[src/rtl/obuf_drain.sv]
// obuf_drain: OBUF read-side drain engine.
// Turns (start_addr, num_words) into a credit-limited, back-pressurable stream.
module obuf_drain #(
    parameter int MEM_ADDR_WIDTH = 10,
    parameter int MEM_DATA_WIDTH = 64,
    parameter int COUNT_W        = 16,
    parameter int FIFO_DEPTH     = 4
) (
    input  logic                      clk,
    input  logic                      reset,
    input  logic                      start,
    input  logic [MEM_ADDR_WIDTH-1:0] start_addr,
    input  logic [COUNT_W-1:0]        num_words,
    output logic                      busy,
    output logic                      done,
    output logic                      mem_read_req,
    output logic [MEM_ADDR_WIDTH-1:0] mem_read_addr,
    input  logic [MEM_DATA_WIDTH-1:0] mem_read_data,
    output logic                      m_valid,
    input  logic                      m_ready,
    output logic [MEM_DATA_WIDTH-1:0] m_data,
    output logic                      m_last
);

    localparam int PTR_W = $clog2(FIFO_DEPTH);

    typedef enum logic [1:0] {
        IDLE,
        READ,
        DRAIN,
        FINISH
    } state_t;

    state_t state;
    state_t state_next;

    logic [MEM_ADDR_WIDTH-1:0] rd_addr;
    logic [MEM_ADDR_WIDTH-1:0] last_addr;
    logic [COUNT_W-1:0]        rd_remaining;
    logic [COUNT_W-1:0]        out_remaining;
    logic                      inflight;

    logic [MEM_DATA_WIDTH-1:0] fifo_mem [FIFO_DEPTH];
    logic [PTR_W-1:0]          wr_ptr;
    logic [PTR_W-1:0]          rd_ptr;
    logic [PTR_W:0]            fifo_count;
    logic [PTR_W+1:0]          credit_used;

    logic issue;
    logic accept;
    logic push;
    logic pop;
    logic drain_done;

    assign accept      = (state == IDLE) && start;
    assign credit_used = {1'b0, fifo_count} + (PTR_W+2)'(inflight);
    assign issue       = (state == READ)
                       && (rd_remaining != '0)
                       && (credit_used < (PTR_W+2)'(FIFO_DEPTH));

    // A read returns exactly one cycle after its request.
    assign push = inflight;
    assign pop  = m_valid && m_ready;

    assign mem_read_req  = issue;
    assign mem_read_addr = issue ? rd_addr : last_addr;

    assign m_valid = (fifo_count != '0);
    assign m_data  = m_valid ? fifo_mem[rd_ptr] : '0;
    assign m_last  = m_valid && (out_remaining == COUNT_W'(1));

    // Finish in the cycle the final beat handshakes, or at once if nothing is owed.
    assign drain_done = (pop && (out_remaining == COUNT_W'(1)))
                      || ((out_remaining == '0) && (fifo_count == '0) && !inflight);

    // State register.
    always_ff @(posedge clk) begin
        if (reset) begin
            state <= IDLE;
        end else begin
            state <= state_next;
        end
    end

    // Next-state and status decode; a zero-word command still shows one busy cycle.
    always_comb begin
        state_next = state;
        busy       = 1'b0;
        done       = 1'b0;
        unique case (state)
            IDLE: begin
                if (start) begin
                    state_next = (num_words == '0) ? DRAIN : READ;
                end
            end
            READ: begin
                busy = 1'b1;
                if (issue && (rd_remaining == COUNT_W'(1))) begin
                    state_next = DRAIN;
                end
            end
            DRAIN: begin
                busy = 1'b1;
                if (drain_done) begin
                    state_next = FINISH;
                end
            end
            FINISH: begin
                done       = 1'b1;
                state_next = IDLE;
            end
        endcase
    end

    // Read address, remaining counts and the one-deep in-flight marker.
    always_ff @(posedge clk) begin
        if (reset) begin
            rd_addr       <= '0;
            last_addr     <= '0;
            rd_remaining  <= '0;
            out_remaining <= '0;
            inflight      <= 1'b0;
        end else begin
            inflight <= issue;
            if (accept) begin
                rd_addr       <= start_addr;
                rd_remaining  <= num_words;
                out_remaining <= num_words;
            end else begin
                if (issue) begin
                    rd_addr      <= rd_addr + MEM_ADDR_WIDTH'(1);
                    rd_remaining <= rd_remaining - COUNT_W'(1);
                    last_addr    <= rd_addr;
                end
                if (pop) begin
                    out_remaining <= out_remaining - COUNT_W'(1);
                end
            end
        end
    end

    // FIFO storage; contents need no reset since occupancy is tracked separately.
    always_ff @(posedge clk) begin
        if (push) begin
            fifo_mem[wr_ptr] <= mem_read_data;
        end
    end

    // FIFO pointers and occupancy; push and pop together leave the count unchanged.
    always_ff @(posedge clk) begin
        if (reset) begin
            wr_ptr     <= '0;
            rd_ptr     <= '0;
            fifo_count <= '0;
        end else begin
            if (push) begin
                wr_ptr <= wr_ptr + PTR_W'(1);
            end
            if (pop) begin
                rd_ptr <= rd_ptr + PTR_W'(1);
            end
            unique case ({push, pop})
                2'b10:   fifo_count <= fifo_count + (PTR_W+1)'(1);
                2'b01:   fifo_count <= fifo_count - (PTR_W+1)'(1);
                default: fifo_count <= fifo_count;
            endcase
        end
    end

endmodule
[config.mk]
export PLATFORM = ihp-sg13g2
export DESIGN_NAME = obuf_drain
export DESIGN_NICKNAME = d
export VERILOG_FILES = /design/src/rtl/obuf_drain.sv
export SDC_FILE = /design/constraint.sdc
export NUM_CORES = 1
export LEC_CHECK = 0
export ABC_CLOCK_PERIOD_IN_PS = 1410
export BUFFER_PORTS_ARGS = -buffer_cell sg13g2_buf_4
export CAP_MARGIN = 25
export CORE_ASPECT_RATIO = 1.1
export CORE_MARGIN = 20
export CORE_UTILIZATION = 49
export CTS_CLUSTER_DIAMETER = 200
export DETAILED_ROUTE_END_ITERATION = 8
export PLACE_DENSITY = 0.73
export SKIP_CTS_REPAIR_TIMING = 1
export SLEW_MARGIN = 20
export SYNTH_ARGS = -nofsm -noshare
export SYNTH_HDL_FRONTEND = slang
export SYNTH_SLANG_ARGS = --single-unit
[constraint.sdc]
create_clock -name clk -period 1.41 [get_ports clk]
set_clock_uncertainty 0.15 [all_clocks]
set_input_delay 0.2115 -clock clk [delete_from_list [all_inputs] [get_ports clk]]
set_output_delay 0.2115 -clock clk [all_outputs]
set_load 0.01 [all_outputs]
==> metrics.cfg, run 1 <==
[critical_path]
r2r_slack_ns=-0.16
arrival_ns=1.54
crit_fanout=7
crit_required_ns=1.05
startpoint_type=register
criticalPathCategory=reg -> out
cp-end-kind=output port

[sta]
slew_viol_final=0
final.period_utilization=1.35
worst_pin_slew_ns=0.293
min_period_ns=1.90
fin_ws_ns=-0.490
max_freq_mhz=526
setup-violations-final=100
hold_violations=1
drv_fanout=0
whs_ns=-0.00191
fin_tns_setup_ns=-13.65
maxSlewHeadroom=0.883
rsz0062_at_grt=yes

[layout]
area_growth_pct=38.2
layout-drive-gt1-share=0.196
ff_latch_area_um2=15700
fillers=2289
nNetsFinal=1974
multi_input_area_um2=11100

[global_routing]
grt_pass1_wl_um=77200
grt_pass1_vias=11000
grt_start_max_net_pins=9
track_usage=0.0840
grt_antenna_before_repair=1
grt_overflow=0

[place]
pre_cts_slack_ns=-0.162
port_buffers=172
dp_hpwl_um=38700
gp_congestion=0.525

[run_status]
violations=negative hold slack, negative setup slack
outcome=complete, but fails checks

[floorplan]
dieArea_um2=76600
die_w_um=266
rows=64
die_h_um=288
initial_core_util=0.504
nWellTaps=0
core_area_um2=54500
ios=173

[route]
ant_nets=0
via_count=10400
drt_iter0_drc=397
wirelength_um=51700
vias_per_cell=5.54
wl_per_cell_um=27.5
drc_errors=0
drt_pass1_iterations=4

[power_and_ir_drop]
power.density_nw_per_um2=728
max-vdd-ir-drop_mv=9.38
power.total_mw=27.6
p_leak_nw=1380

[synth]
synth-main-ff-cell=dfrbpq_1
synth.top_cell.area_share=0.571
avgSynthCellArea_um2=24.4
netlist_area_um2=27500
syn_inst=1125
yosysTopAreaCell=dfrbpq_1
synthTopCellsByArea=dfrbpq_1 (57%), mux2_1 (18%), mux4_1 (8.9%)
ys_types=35
yosysWarnings=1
ys_ff_latch=320
ys_seq_area_frac=0.571

[cts]
cts_buffers=49
cts_tree=done
cts.clk_slew.worst_paths_ns=0.03
clk_latency_ns=0.31
clkSinkCount=320
clockRootBuffer=buf_8
clockBufferDepth=3
htree_levels=3

[flow_run]
maxCapViolCount=0

[hold_path]
hold_class=in -> reg

==> flip-flops by register name, indices dropped and copies added (netlist names), named ones only <==
register,flops
rd_remaining,16
rd_addr,10
inflight,1
state,2
wr_ptr,2
out_remaining,16
fifo_mem,256
rd_ptr,2
fifo_count,3
last_addr,10
==> report_power, final <==
part / switching [mW] / internal [mW]
Clock: 2.54 / 4.58
Sequential: 0.707 / 14.9
Combinational: 1.72 / 3.17
Total: 4.96 / 22.7
==> final cells by class <==
| class | count | share of cell area |
|---|---|---|
| Sequential cell | 320 | 0.414 |
| Multi-Input combinational cell | 700 | 0.292 |
| Antenna cell | 1 | 0.000143 |
| Timing Repair Buffer | 474 | 0.178 |
| Clock buffer | 49 | 0.0534 |
| Tie cell | 320 | 0.0612 |
| Inverter | 15 | 0.00225 |
==> routing by layer <==
layer   part of all wire  up-vias  routed length [um]  track usage
Metal2              0.56     4691               28800        0.204
Metal5                 0        -                   0            0
Metal3              0.43       95               22400        0.137
Metal1                 -     5621                   -            -
Metal4             0.011        0                 560     0.000441
==> per-stage QoR <==
step | instances | utilization | cell area, um2
5_1_grt | 1879 | 0.697 | 38000
2_1_floorplan | 1444 | - | 29800
4_1_cts | 1757 | 0.650 | 35400
3_5_place_dp | 1708 | 0.613 | 33400
3_3_place_gp | 1708 | 0.613 | 33400
6_report | 1879 | 0.697 | 38000
==> synthesized netlist by cell type (all sizes together), types with 6 or more instances <==
cell type	number
or3	6
mux4	64
nor2b	9
a22oi	13
xor2	6
buf	89
nand2	24
xnor2	14
nand2b	9
and2	81
and4	6
a21oi	45
nand3	21
nor4	19
a21o	7
nor3	19
o21ai	29
inv	15
nor2	25
nand4	7
and3	7
mux2	271
dfrbpq	320
or2	6
==> final timing paths <==
| path | start | endpoint | depth (start not counted) |
|---|---|---|---|
| max | rd_remaining[1] | mem_read_addr[8] | 7 |
| min | start_addr[2] | rd_addr[2] | 3 |
| max reg2reg | rd_remaining[1] | rd_addr[6] | 8 |
| min reg2reg | fifo_mem[1][50] | fifo_mem[1][50] | 1 |
==> cell families after synthesis <==
| group | count (synthesis) | synth area share |
|---|---|---|
| compound gates | 99 | 0.0355 |
| xor+xnor | 20 | 0.0106 |
| buf+inv | 104 | 0.0296 |
| mux | 335 | 0.268 |
| simple gates | 246 | 0.0852 |
| flops | 320 | 0.571 |
| other cells | 1 | 0.000264 |
==> worst max-delay path: stages (launching register included) <==
cell      delay (ns)
dfrbpq_1        0.20
nor4_2          0.17
nand4_1         0.21
o21ai_1         0.19
inv_2           0.11
buf_8           0.11
mux2_1          0.15
buf_4           0.10
==> cell usage in the layout, fill, tap and decap left out, types with 21 or more instances in the layout <==
master / n
a21oi_1: 43
and2_1: 77
buf_1: 103
buf_16: 50
buf_2: 38
buf_4: 196
buf_8: 48
dfrbpq_1: 310
dlygate4sd3_1: 88
mux2_1: 271
mux4_1: 64
nand2_1: 23
nand3_1: 21
nor2_1: 23
o21ai_1: 29
tiehi: 320
Power figures use the tool's default switching activity.
==> run 2, diff against run 1 <==
ABC_CLOCK_PERIOD_IN_PS = 1800   (was 1410)
PLACE_DENSITY = 0.71   (was 0.73)
clock period = 1.8 ns   (was 1.41 ns; I/O delays follow)
==> run 2 against run 1 <==
The flow finishes with violations (negative setup slack). Sequential power is 22% lower. Largest cell class unchanged. Routed wire length is 4.4% lower. Core utilization is 3.6 points lower. Clock power is 22% lower. Cell area is 5.1% lower. Critical path type unchanged. Non-clock buffer count is 89 lower. Global-route usage is 0.12 points lower. Sequential share of layout area is 2.2 points higher. Total power is 23% lower. Worst setup slack better by 0.34 ns. Cell count is 4.8% lower.
==> metrics.cfg, run 2 (synthesis gave the netlist of run 1 again) <==
[layout]
ff_latch_area_um2=15700  ; about the same
final_common_cell=tiehi
diodes=0  ; -1
fillers=2440  ; +6.6%
nNetsFinal=1885  ; -4.5%
layout_common_cells=tiehi (320), dfrbpq_1 (313), mux2_1 (271)
largest_reg_flops=256  ; unchanged
area_growth_pct=31.2
largestRegisters=fifo_mem (256), out_remaining (16), rd_remaining (16)
regMostFlops=fifo_mem
layout-drive-gt1-share=0.154  ; -0.0422
multi_input_area_um2=11000  ; -0.70%
stdcell_area_um2=36000  ; -5.1%

[cts]
clockBufferDepth=3  ; unchanged
clk_latency_ns=0.31  ; about the same
htree_levels=3  ; unchanged
cts_tree=done
clkSinkCount=320  ; unchanged
cts_buffers=49  ; unchanged
cts.clk_slew.worst_paths_ns=0.03  ; about the same
clockRootBuffer=buf_8

[critical_path]
cp-end-kind=output port
ff2ff_path_depth=8  ; unchanged
crit_cells=7  ; unchanged
slowest_stage=o21ai_1
r2r_slack_ns=0.12  ; +0.28 ns
crit_end=mem_read_addr[1]
worstReg2RegStart=rd_remaining[1]
cp_slowest_stage_delay_ns=0.22  ; about the same
crit_buf_inv=3  ; unchanged
cp_top_family=simple AND/OR/NAND/NOR gates
setup.worst_path.start=rd_remaining[1]
criticalPathCategory=reg -> out
timing.rr.end=rd_addr[4]
crit_required_ns=1.38  ; +0.33 ns
arrival_ns=1.53  ; about the same
startpoint_type=register
cp_cell_sequence=nor4_2, nand4_1, o21ai_1, inv_2, buf_2, mux2_1, buf_4
crit_fanout=4  ; -3

[hold_path]
hold_class=in -> reg

[power_and_ir_drop]
max-vdd-ir-drop_mv=12.2  ; +30%
power.density_nw_per_um2=589  ; -19%
p_leak_nw=1440  ; +4.4%
power.total_mw=21.2  ; -23%

[sta]
min_period_ns=1.95
whs_ns=0.0148  ; +0.0168 ns
max_freq_mhz=514
fin_ws_ns=-0.147  ; +0.344 ns
slew_viol_final=0  ; unchanged
drv_fanout=0  ; unchanged
fin_tns_setup_ns=-1.42  ; +12.24 ns
final.period_utilization=1.08
hold_violations=0  ; -1
rsz0062_at_grt=yes
maxSlewHeadroom=0.860  ; -0.0226
worst_pin_slew_ns=0.350  ; +0.0567 ns
setup-violations-final=11  ; -89%

[place]
gp_congestion=0.531  ; +1.2%
placed_area_um2=32600  ; -2.3%
dp_hpwl_um=37200  ; -4.0%
port_buffers=172  ; unchanged

[route]
vias_per_cell=5.59  ; +0.95%
wirelength_um=49500  ; -4.4%
drt_iter0_drc=468  ; +18%
drt_pass1_iterations=4  ; unchanged
via_count=10000  ; -3.9%
wl_per_cell_um=27.6  ; +0.38%
drc_errors=0  ; unchanged
ant_nets=0  ; unchanged

[floorplan]
die_w_um=266  ; unchanged
rows=64  ; unchanged
initial_core_util=0.504  ; unchanged
nWellTaps=0  ; unchanged
dieArea_um2=76600  ; unchanged
die_h_um=288  ; unchanged
core_area_um2=54500  ; unchanged
ios=173  ; unchanged

[run_status]
outcome=complete, but fails checks
violations=negative setup slack

[global_routing]
grt_pass1_wl_um=75600  ; -2.0%
grt_start_max_net_pins=9  ; unchanged
grt_antenna_before_repair=0  ; -1
grt_overflow=0  ; unchanged
track_usage=0.0828  ; -0.00117
grt_pass1_vias=10900  ; -1.7%

[flow_run]
maxCapViolCount=0  ; unchanged

-- run 2: changes by cell type in the layout (fill, tap and decap cells not counted), moves of 10 or more --
cell	before	now
buf_16	50	40
buf_2	38	23
buf_4	196	177
buf_8	48	19
dlygate4sd3_1	88	68
-- run 2: area by class of cell --
class / instances / share of cell area
flip-flops and latches: 320 / 0.436
multi-input cells: 700 / 0.305
repair buffers: 385 / 0.136
tie cells: 320 / 0.0645
clock buffers: 49 / 0.0563
inverters: 15 / 0.00237
-- run 2: worst reg2reg max path, delay by kind of cell (launching register included) --
family / cells / stage delay (ns)
flops: 1 / 0.20
compound gates: 2 / 0.29
buf+inv: 3 / 0.37
mux: 1 / 0.19
simple gates: 2 / 0.34
-- run 2: stage by stage --
step                      setup WS, ns  utilization  cells
after floorplan                  0.226            -   1444
after global placement          0.0846        0.599   1656
final                           -0.147        0.661   1789
after global routing            -0.280        0.661   1789
after detailed placement        0.0279        0.599   1656
after CTS                       -0.326        0.636   1705
-- run 2: worst min-delay path by stage --
| stage | from | endpoint | slack (ns) | cells past startpoint |
|---|---|---|---|---|
| after detailed placement | fifo_mem[2][43] | fifo_mem[2][43] | 0.16 | 1 |
| after floorplan | rd_remaining[15] | rd_remaining[15] | 0.14 | 2 |
| after CTS | reset | rd_addr[3] | -0.06 | 2 |
| final | num_words[15] | rd_remaining[15] | 0.01 | 3 |
| after global routing | mem_read_data[38] | fifo_mem[3][38] | 0.002 | 2 |
| after global placement | fifo_mem[0][2] | fifo_mem[0][2] | 0.16 | 1 |
-- run 2: metal layers --
metal   routed length, um  vias to the layer above  GRT usage
Metal1                  -                     5432          -
Metal2              26700                     4480      0.198
Metal3              22300                       91      0.138
Metal4                476                        0   0.000772
Metal5                  0                        -          0
-- run 2: report_power, final --
part	internal (mW)	switching, mW
combinational	2.16	1.24
clock	3.59	1.97
sequential	11.7	0.547
total	17.4	3.76
==> run 3, diff against run 2 <==
ABC_AREA = 1   (was default)
PLACE_DENSITY = 0.7   (was 0.71)
==> run 3 against run 2 <==
The run still ends with negative setup slack unresolved. Sequential cell count unchanged. Worst hold slack better by 0.030 ns. Worst setup slack better by 0.066 ns. Cell area up 3.4%. Highest routed layer is now Metal5.
==> metrics.cfg, run 3 <==
[synth]
synthMuxAreaShare=0  ; -0.268
synth_commonest_cells=dfrbpq_1 (320), o21ai_1 (274), a21oi_1 (252), nand2_1 (238), inv_1 (192)
ys_seq_area_frac=0.546  ; -0.0253
synth_comb_area_leader=simple AND/OR/NAND/NOR gates
ys_ff_latch=320  ; unchanged
synthTopCellsByArea=dfrbpq_1 (55%), o21ai_1 (8.7%), a21oi_1 (8.0%)
synth_xor_area_frac=0.00808  ; -0.00249
syn_inst=1887  ; +68%
avgSynthCellArea_um2=15.2  ; -38%
synth-main-ff-cell=dfrbpq_1
synth.top_cell.area_share=0.546  ; -0.0253
yosysTopAreaCell=dfrbpq_1
synth-simple-area-share=0.192  ; +0.107
yosysWarnings=1  ; unchanged
synth_most_common_cell=dfrbpq_1
synth_compound_area_frac=0.179  ; +0.143
ys_types=33  ; -5.7%
netlist_area_um2=28700  ; +4.6%

[power_and_ir_drop]
p_leak_nw=1510  ; +4.7%
p_int_mw=20.2  ; +16%
p_comb_frac=0.328  ; +0.168
p_sw_frac=0.277  ; +0.100
seqPwrFrac=0.471  ; -0.106
max-vdd-ir-drop_mv=27.2  ; +120%
power.density_nw_per_um2=751  ; +28%
p_clk_frac=0.201  ; -0.061
p_switching_mw=7.75  ; +110%

[critical_path]
cp_cell_sequence=nor2_2, nand4_1, nor3_2, nand2_2, nand2_2, buf_8, nor2_2, a21oi_2, buf_1, buf_1, buf_1, buf_1, buf_1, buf_1, buf_1, buf_1, nor2_1
crit_required_ns=1.83  ; +0.45 ns
slowest_stage=dfrbpq_2
setup.worst_path.start=rd_remaining[5]
ff2ff_path_depth=17  ; +9
cpMostUsedCell=buf_1
crit_fanout=7  ; +3
cp_slowest_stage_delay_ns=0.20  ; -0.02 ns
criticalPathCategory=reg -> reg
worstReg2RegStart=rd_remaining[5]
cp-end-kind=register
crit_end=last_addr[4]
r2r_slack_ns=-0.08  ; -0.20 ns
arrival_ns=1.91  ; +0.38 ns
timing.rr.end=last_addr[4]
startpoint_type=register

[route]
drt_iter0_drc=648  ; +38%
wl_metal2_um=32100  ; +20%
dr_wl_metal3_um=24500  ; +10%
drt_pass1_iterations=5  ; +1
vias_per_cell=5.42  ; -3.1%
via_count=14000  ; +40%
dr_wl_metal4_um=1600  ; +240%
wl_per_cell_um=22.6  ; -18%
drc_errors=0  ; unchanged
wirelength_um=58200  ; +18%
ant_nets=0  ; unchanged

[layout]
layout-drive-gt1-share=0.148  ; -0.00583
layout_common_cells=tiehi (320), dfrbpq_1 (315), o21ai_1 (274)
multi_input_area_um2=11100  ; +0.66%
ff_latch_area_um2=15700  ; about the same
diodes=0  ; unchanged
final_common_cell=tiehi
regMostFlops=fifo_mem
area_growth_pct=29.6
largest_reg_flops=256  ; unchanged
nNetsFinal=2676  ; +42%
fillers=2946  ; +21%
largestRegisters=fifo_mem (256), out_remaining (16), rd_remaining (16)
layout.cells.non_filler=2580  ; +44%

[cts]
clkSinkCount=320  ; unchanged
cts_buffers=49  ; unchanged
clockBufferDepth=3  ; unchanged
cts_tree=done
clockRootBuffer=buf_8
clk_latency_ns=0.30  ; about the same
cts.clk_slew.worst_paths_ns=0.03  ; about the same
htree_levels=3  ; unchanged

[sta]
drv_fanout=0  ; unchanged
maxSlewHeadroom=0.855  ; -0.00525
rsz0062_at_grt=yes
final.period_utilization=1.04  ; -0.0369
worst_pin_slew_ns=0.363  ; +0.0132 ns
fin_tns_setup_ns=-0.468  ; +0.948 ns
hold_violations=0  ; unchanged
setup-violations-final=14  ; +3
max_freq_mhz=532  ; +3.5%
slew_viol_final=0  ; unchanged
min_period_ns=1.88  ; -0.0665 ns
fin_ws_ns=-0.0801  ; +0.0665 ns
whs_ns=0.0445  ; +0.0297 ns

[floorplan]
die_w_um=271  ; +1.9%
nWellTaps=0  ; unchanged
initial_core_util=0.500  ; -0.00429
dieArea_um2=79600  ; +4.0%
core_area_um2=57500  ; +5.5%
ios=173  ; unchanged
die_h_um=294  ; +2.0%
rows=66  ; +3.1%

[global_routing]
track_usage=0.0917  ; +0.00890
grt_pass1_wl_um=88900  ; +18%
grt_pass1_vias=14100  ; +30%
grt_overflow=0  ; unchanged
grt_start_max_net_pins=9  ; unchanged
grt_antenna_before_repair=0  ; unchanged

[place]
gp_congestion=0.529  ; -0.43%
dp_hpwl_um=44000  ; +18%
port_buffers=172  ; unchanged
place_inst=2475  ; +49%
pre_cts_slack_ns=0.115  ; +0.0868 ns

[flow_run]
maxCapViolCount=0  ; unchanged

[hold_path]
min_path_cells=3  ; unchanged
hold_class=in -> reg

[run_status]
violations=negative setup slack
outcome=complete, but fails checks

## run 3: cell count changes after synthesis, sizes merged, moves of 65 or more
| cell | delta |
|---|---|
| nand2b | +126 |
| and2 | -77 |
| inv | +180 |
| nand3 | +65 |
| o21ai | +245 |
| mux2 | -271 |
| nand2 | +231 |
| a21oi | +218 |
| nor2 | +128 |
## run 3: critical path: cells and delay by family (launching register included)
family | cells | cell delay, ns
buffers and inverters | 9 | 0.71
and+or+nand+nor | 7 | 0.61
DFF | 1 | 0.20
AOI/OAI and AO/OA | 1 | 0.08
## run 3: cell type report
type	count	share of cell area
clock buffers	49	0.0544
inverters	195	0.0297
multi-input cells	1245	0.297
flip-flops and latches	320	0.421
tie cells	320	0.0624
repair buffers	451	0.135
## run 3: kinds of logic after synthesis
group                  Yosys count
AND/OR/NAND/NOR                674
flip-flops                     320
buffers and inverters          321
AO/OA/AOI/OAI                  555
XOR/XNOR                        16
other                            1
## run 3: power groups by stage
stage / Sequential [mW] / Combinational, mW / Clock (mW)
3_5_place_dp: 13.2 / 8.24 / 0
6_report: 13.2 / 9.18 / 5.61
3_3_place_gp: 13.2 / 8.08 / 0
2_1_floorplan: 12.9 / 5.27 / 0
5_1_grt: 13.3 / 10.2 / 5.92
4_1_cts: 13.2 / 8.31 / 5.67
## run 3: per-layer routing
metal   share of wire  vias to the layer above  track usage
Metal4          0.028                        2     0.000873
Metal2           0.55                     6213        0.231
Metal3           0.42                      277        0.144
Metal5        0.00036                        -            0
Metal1              -                     7482            -
## run 3: per-stage QoR
stage | instance area (um2) | power, mW | utilization
after floorplan | 31000 | 18.2 | -
after global placement | 34200 | 21.2 | 0.595
after detailed placement | 34200 | 21.5 | 0.595
after CTS | 36200 | 27.1 | 0.630
after global routing | 37200 | 29.4 | 0.648
final | 37200 | 28.0 | 0.648
## run 3: worst min path at each step
stage | from | endpoint | slack [ns]
global route | mem_read_data[34] | fifo_mem[3][34] | 0.02
detailed placement | fifo_mem[1][31] | fifo_mem[1][31] | 0.13
finish | mem_read_data[34] | fifo_mem[3][34] | 0.04
floorplan | fifo_mem[0][0] | fifo_mem[0][0] | 0.12
global placement | fifo_mem[0][54] | fifo_mem[0][54] | 0.13
CTS | reset | rd_remaining[4] | -0.05
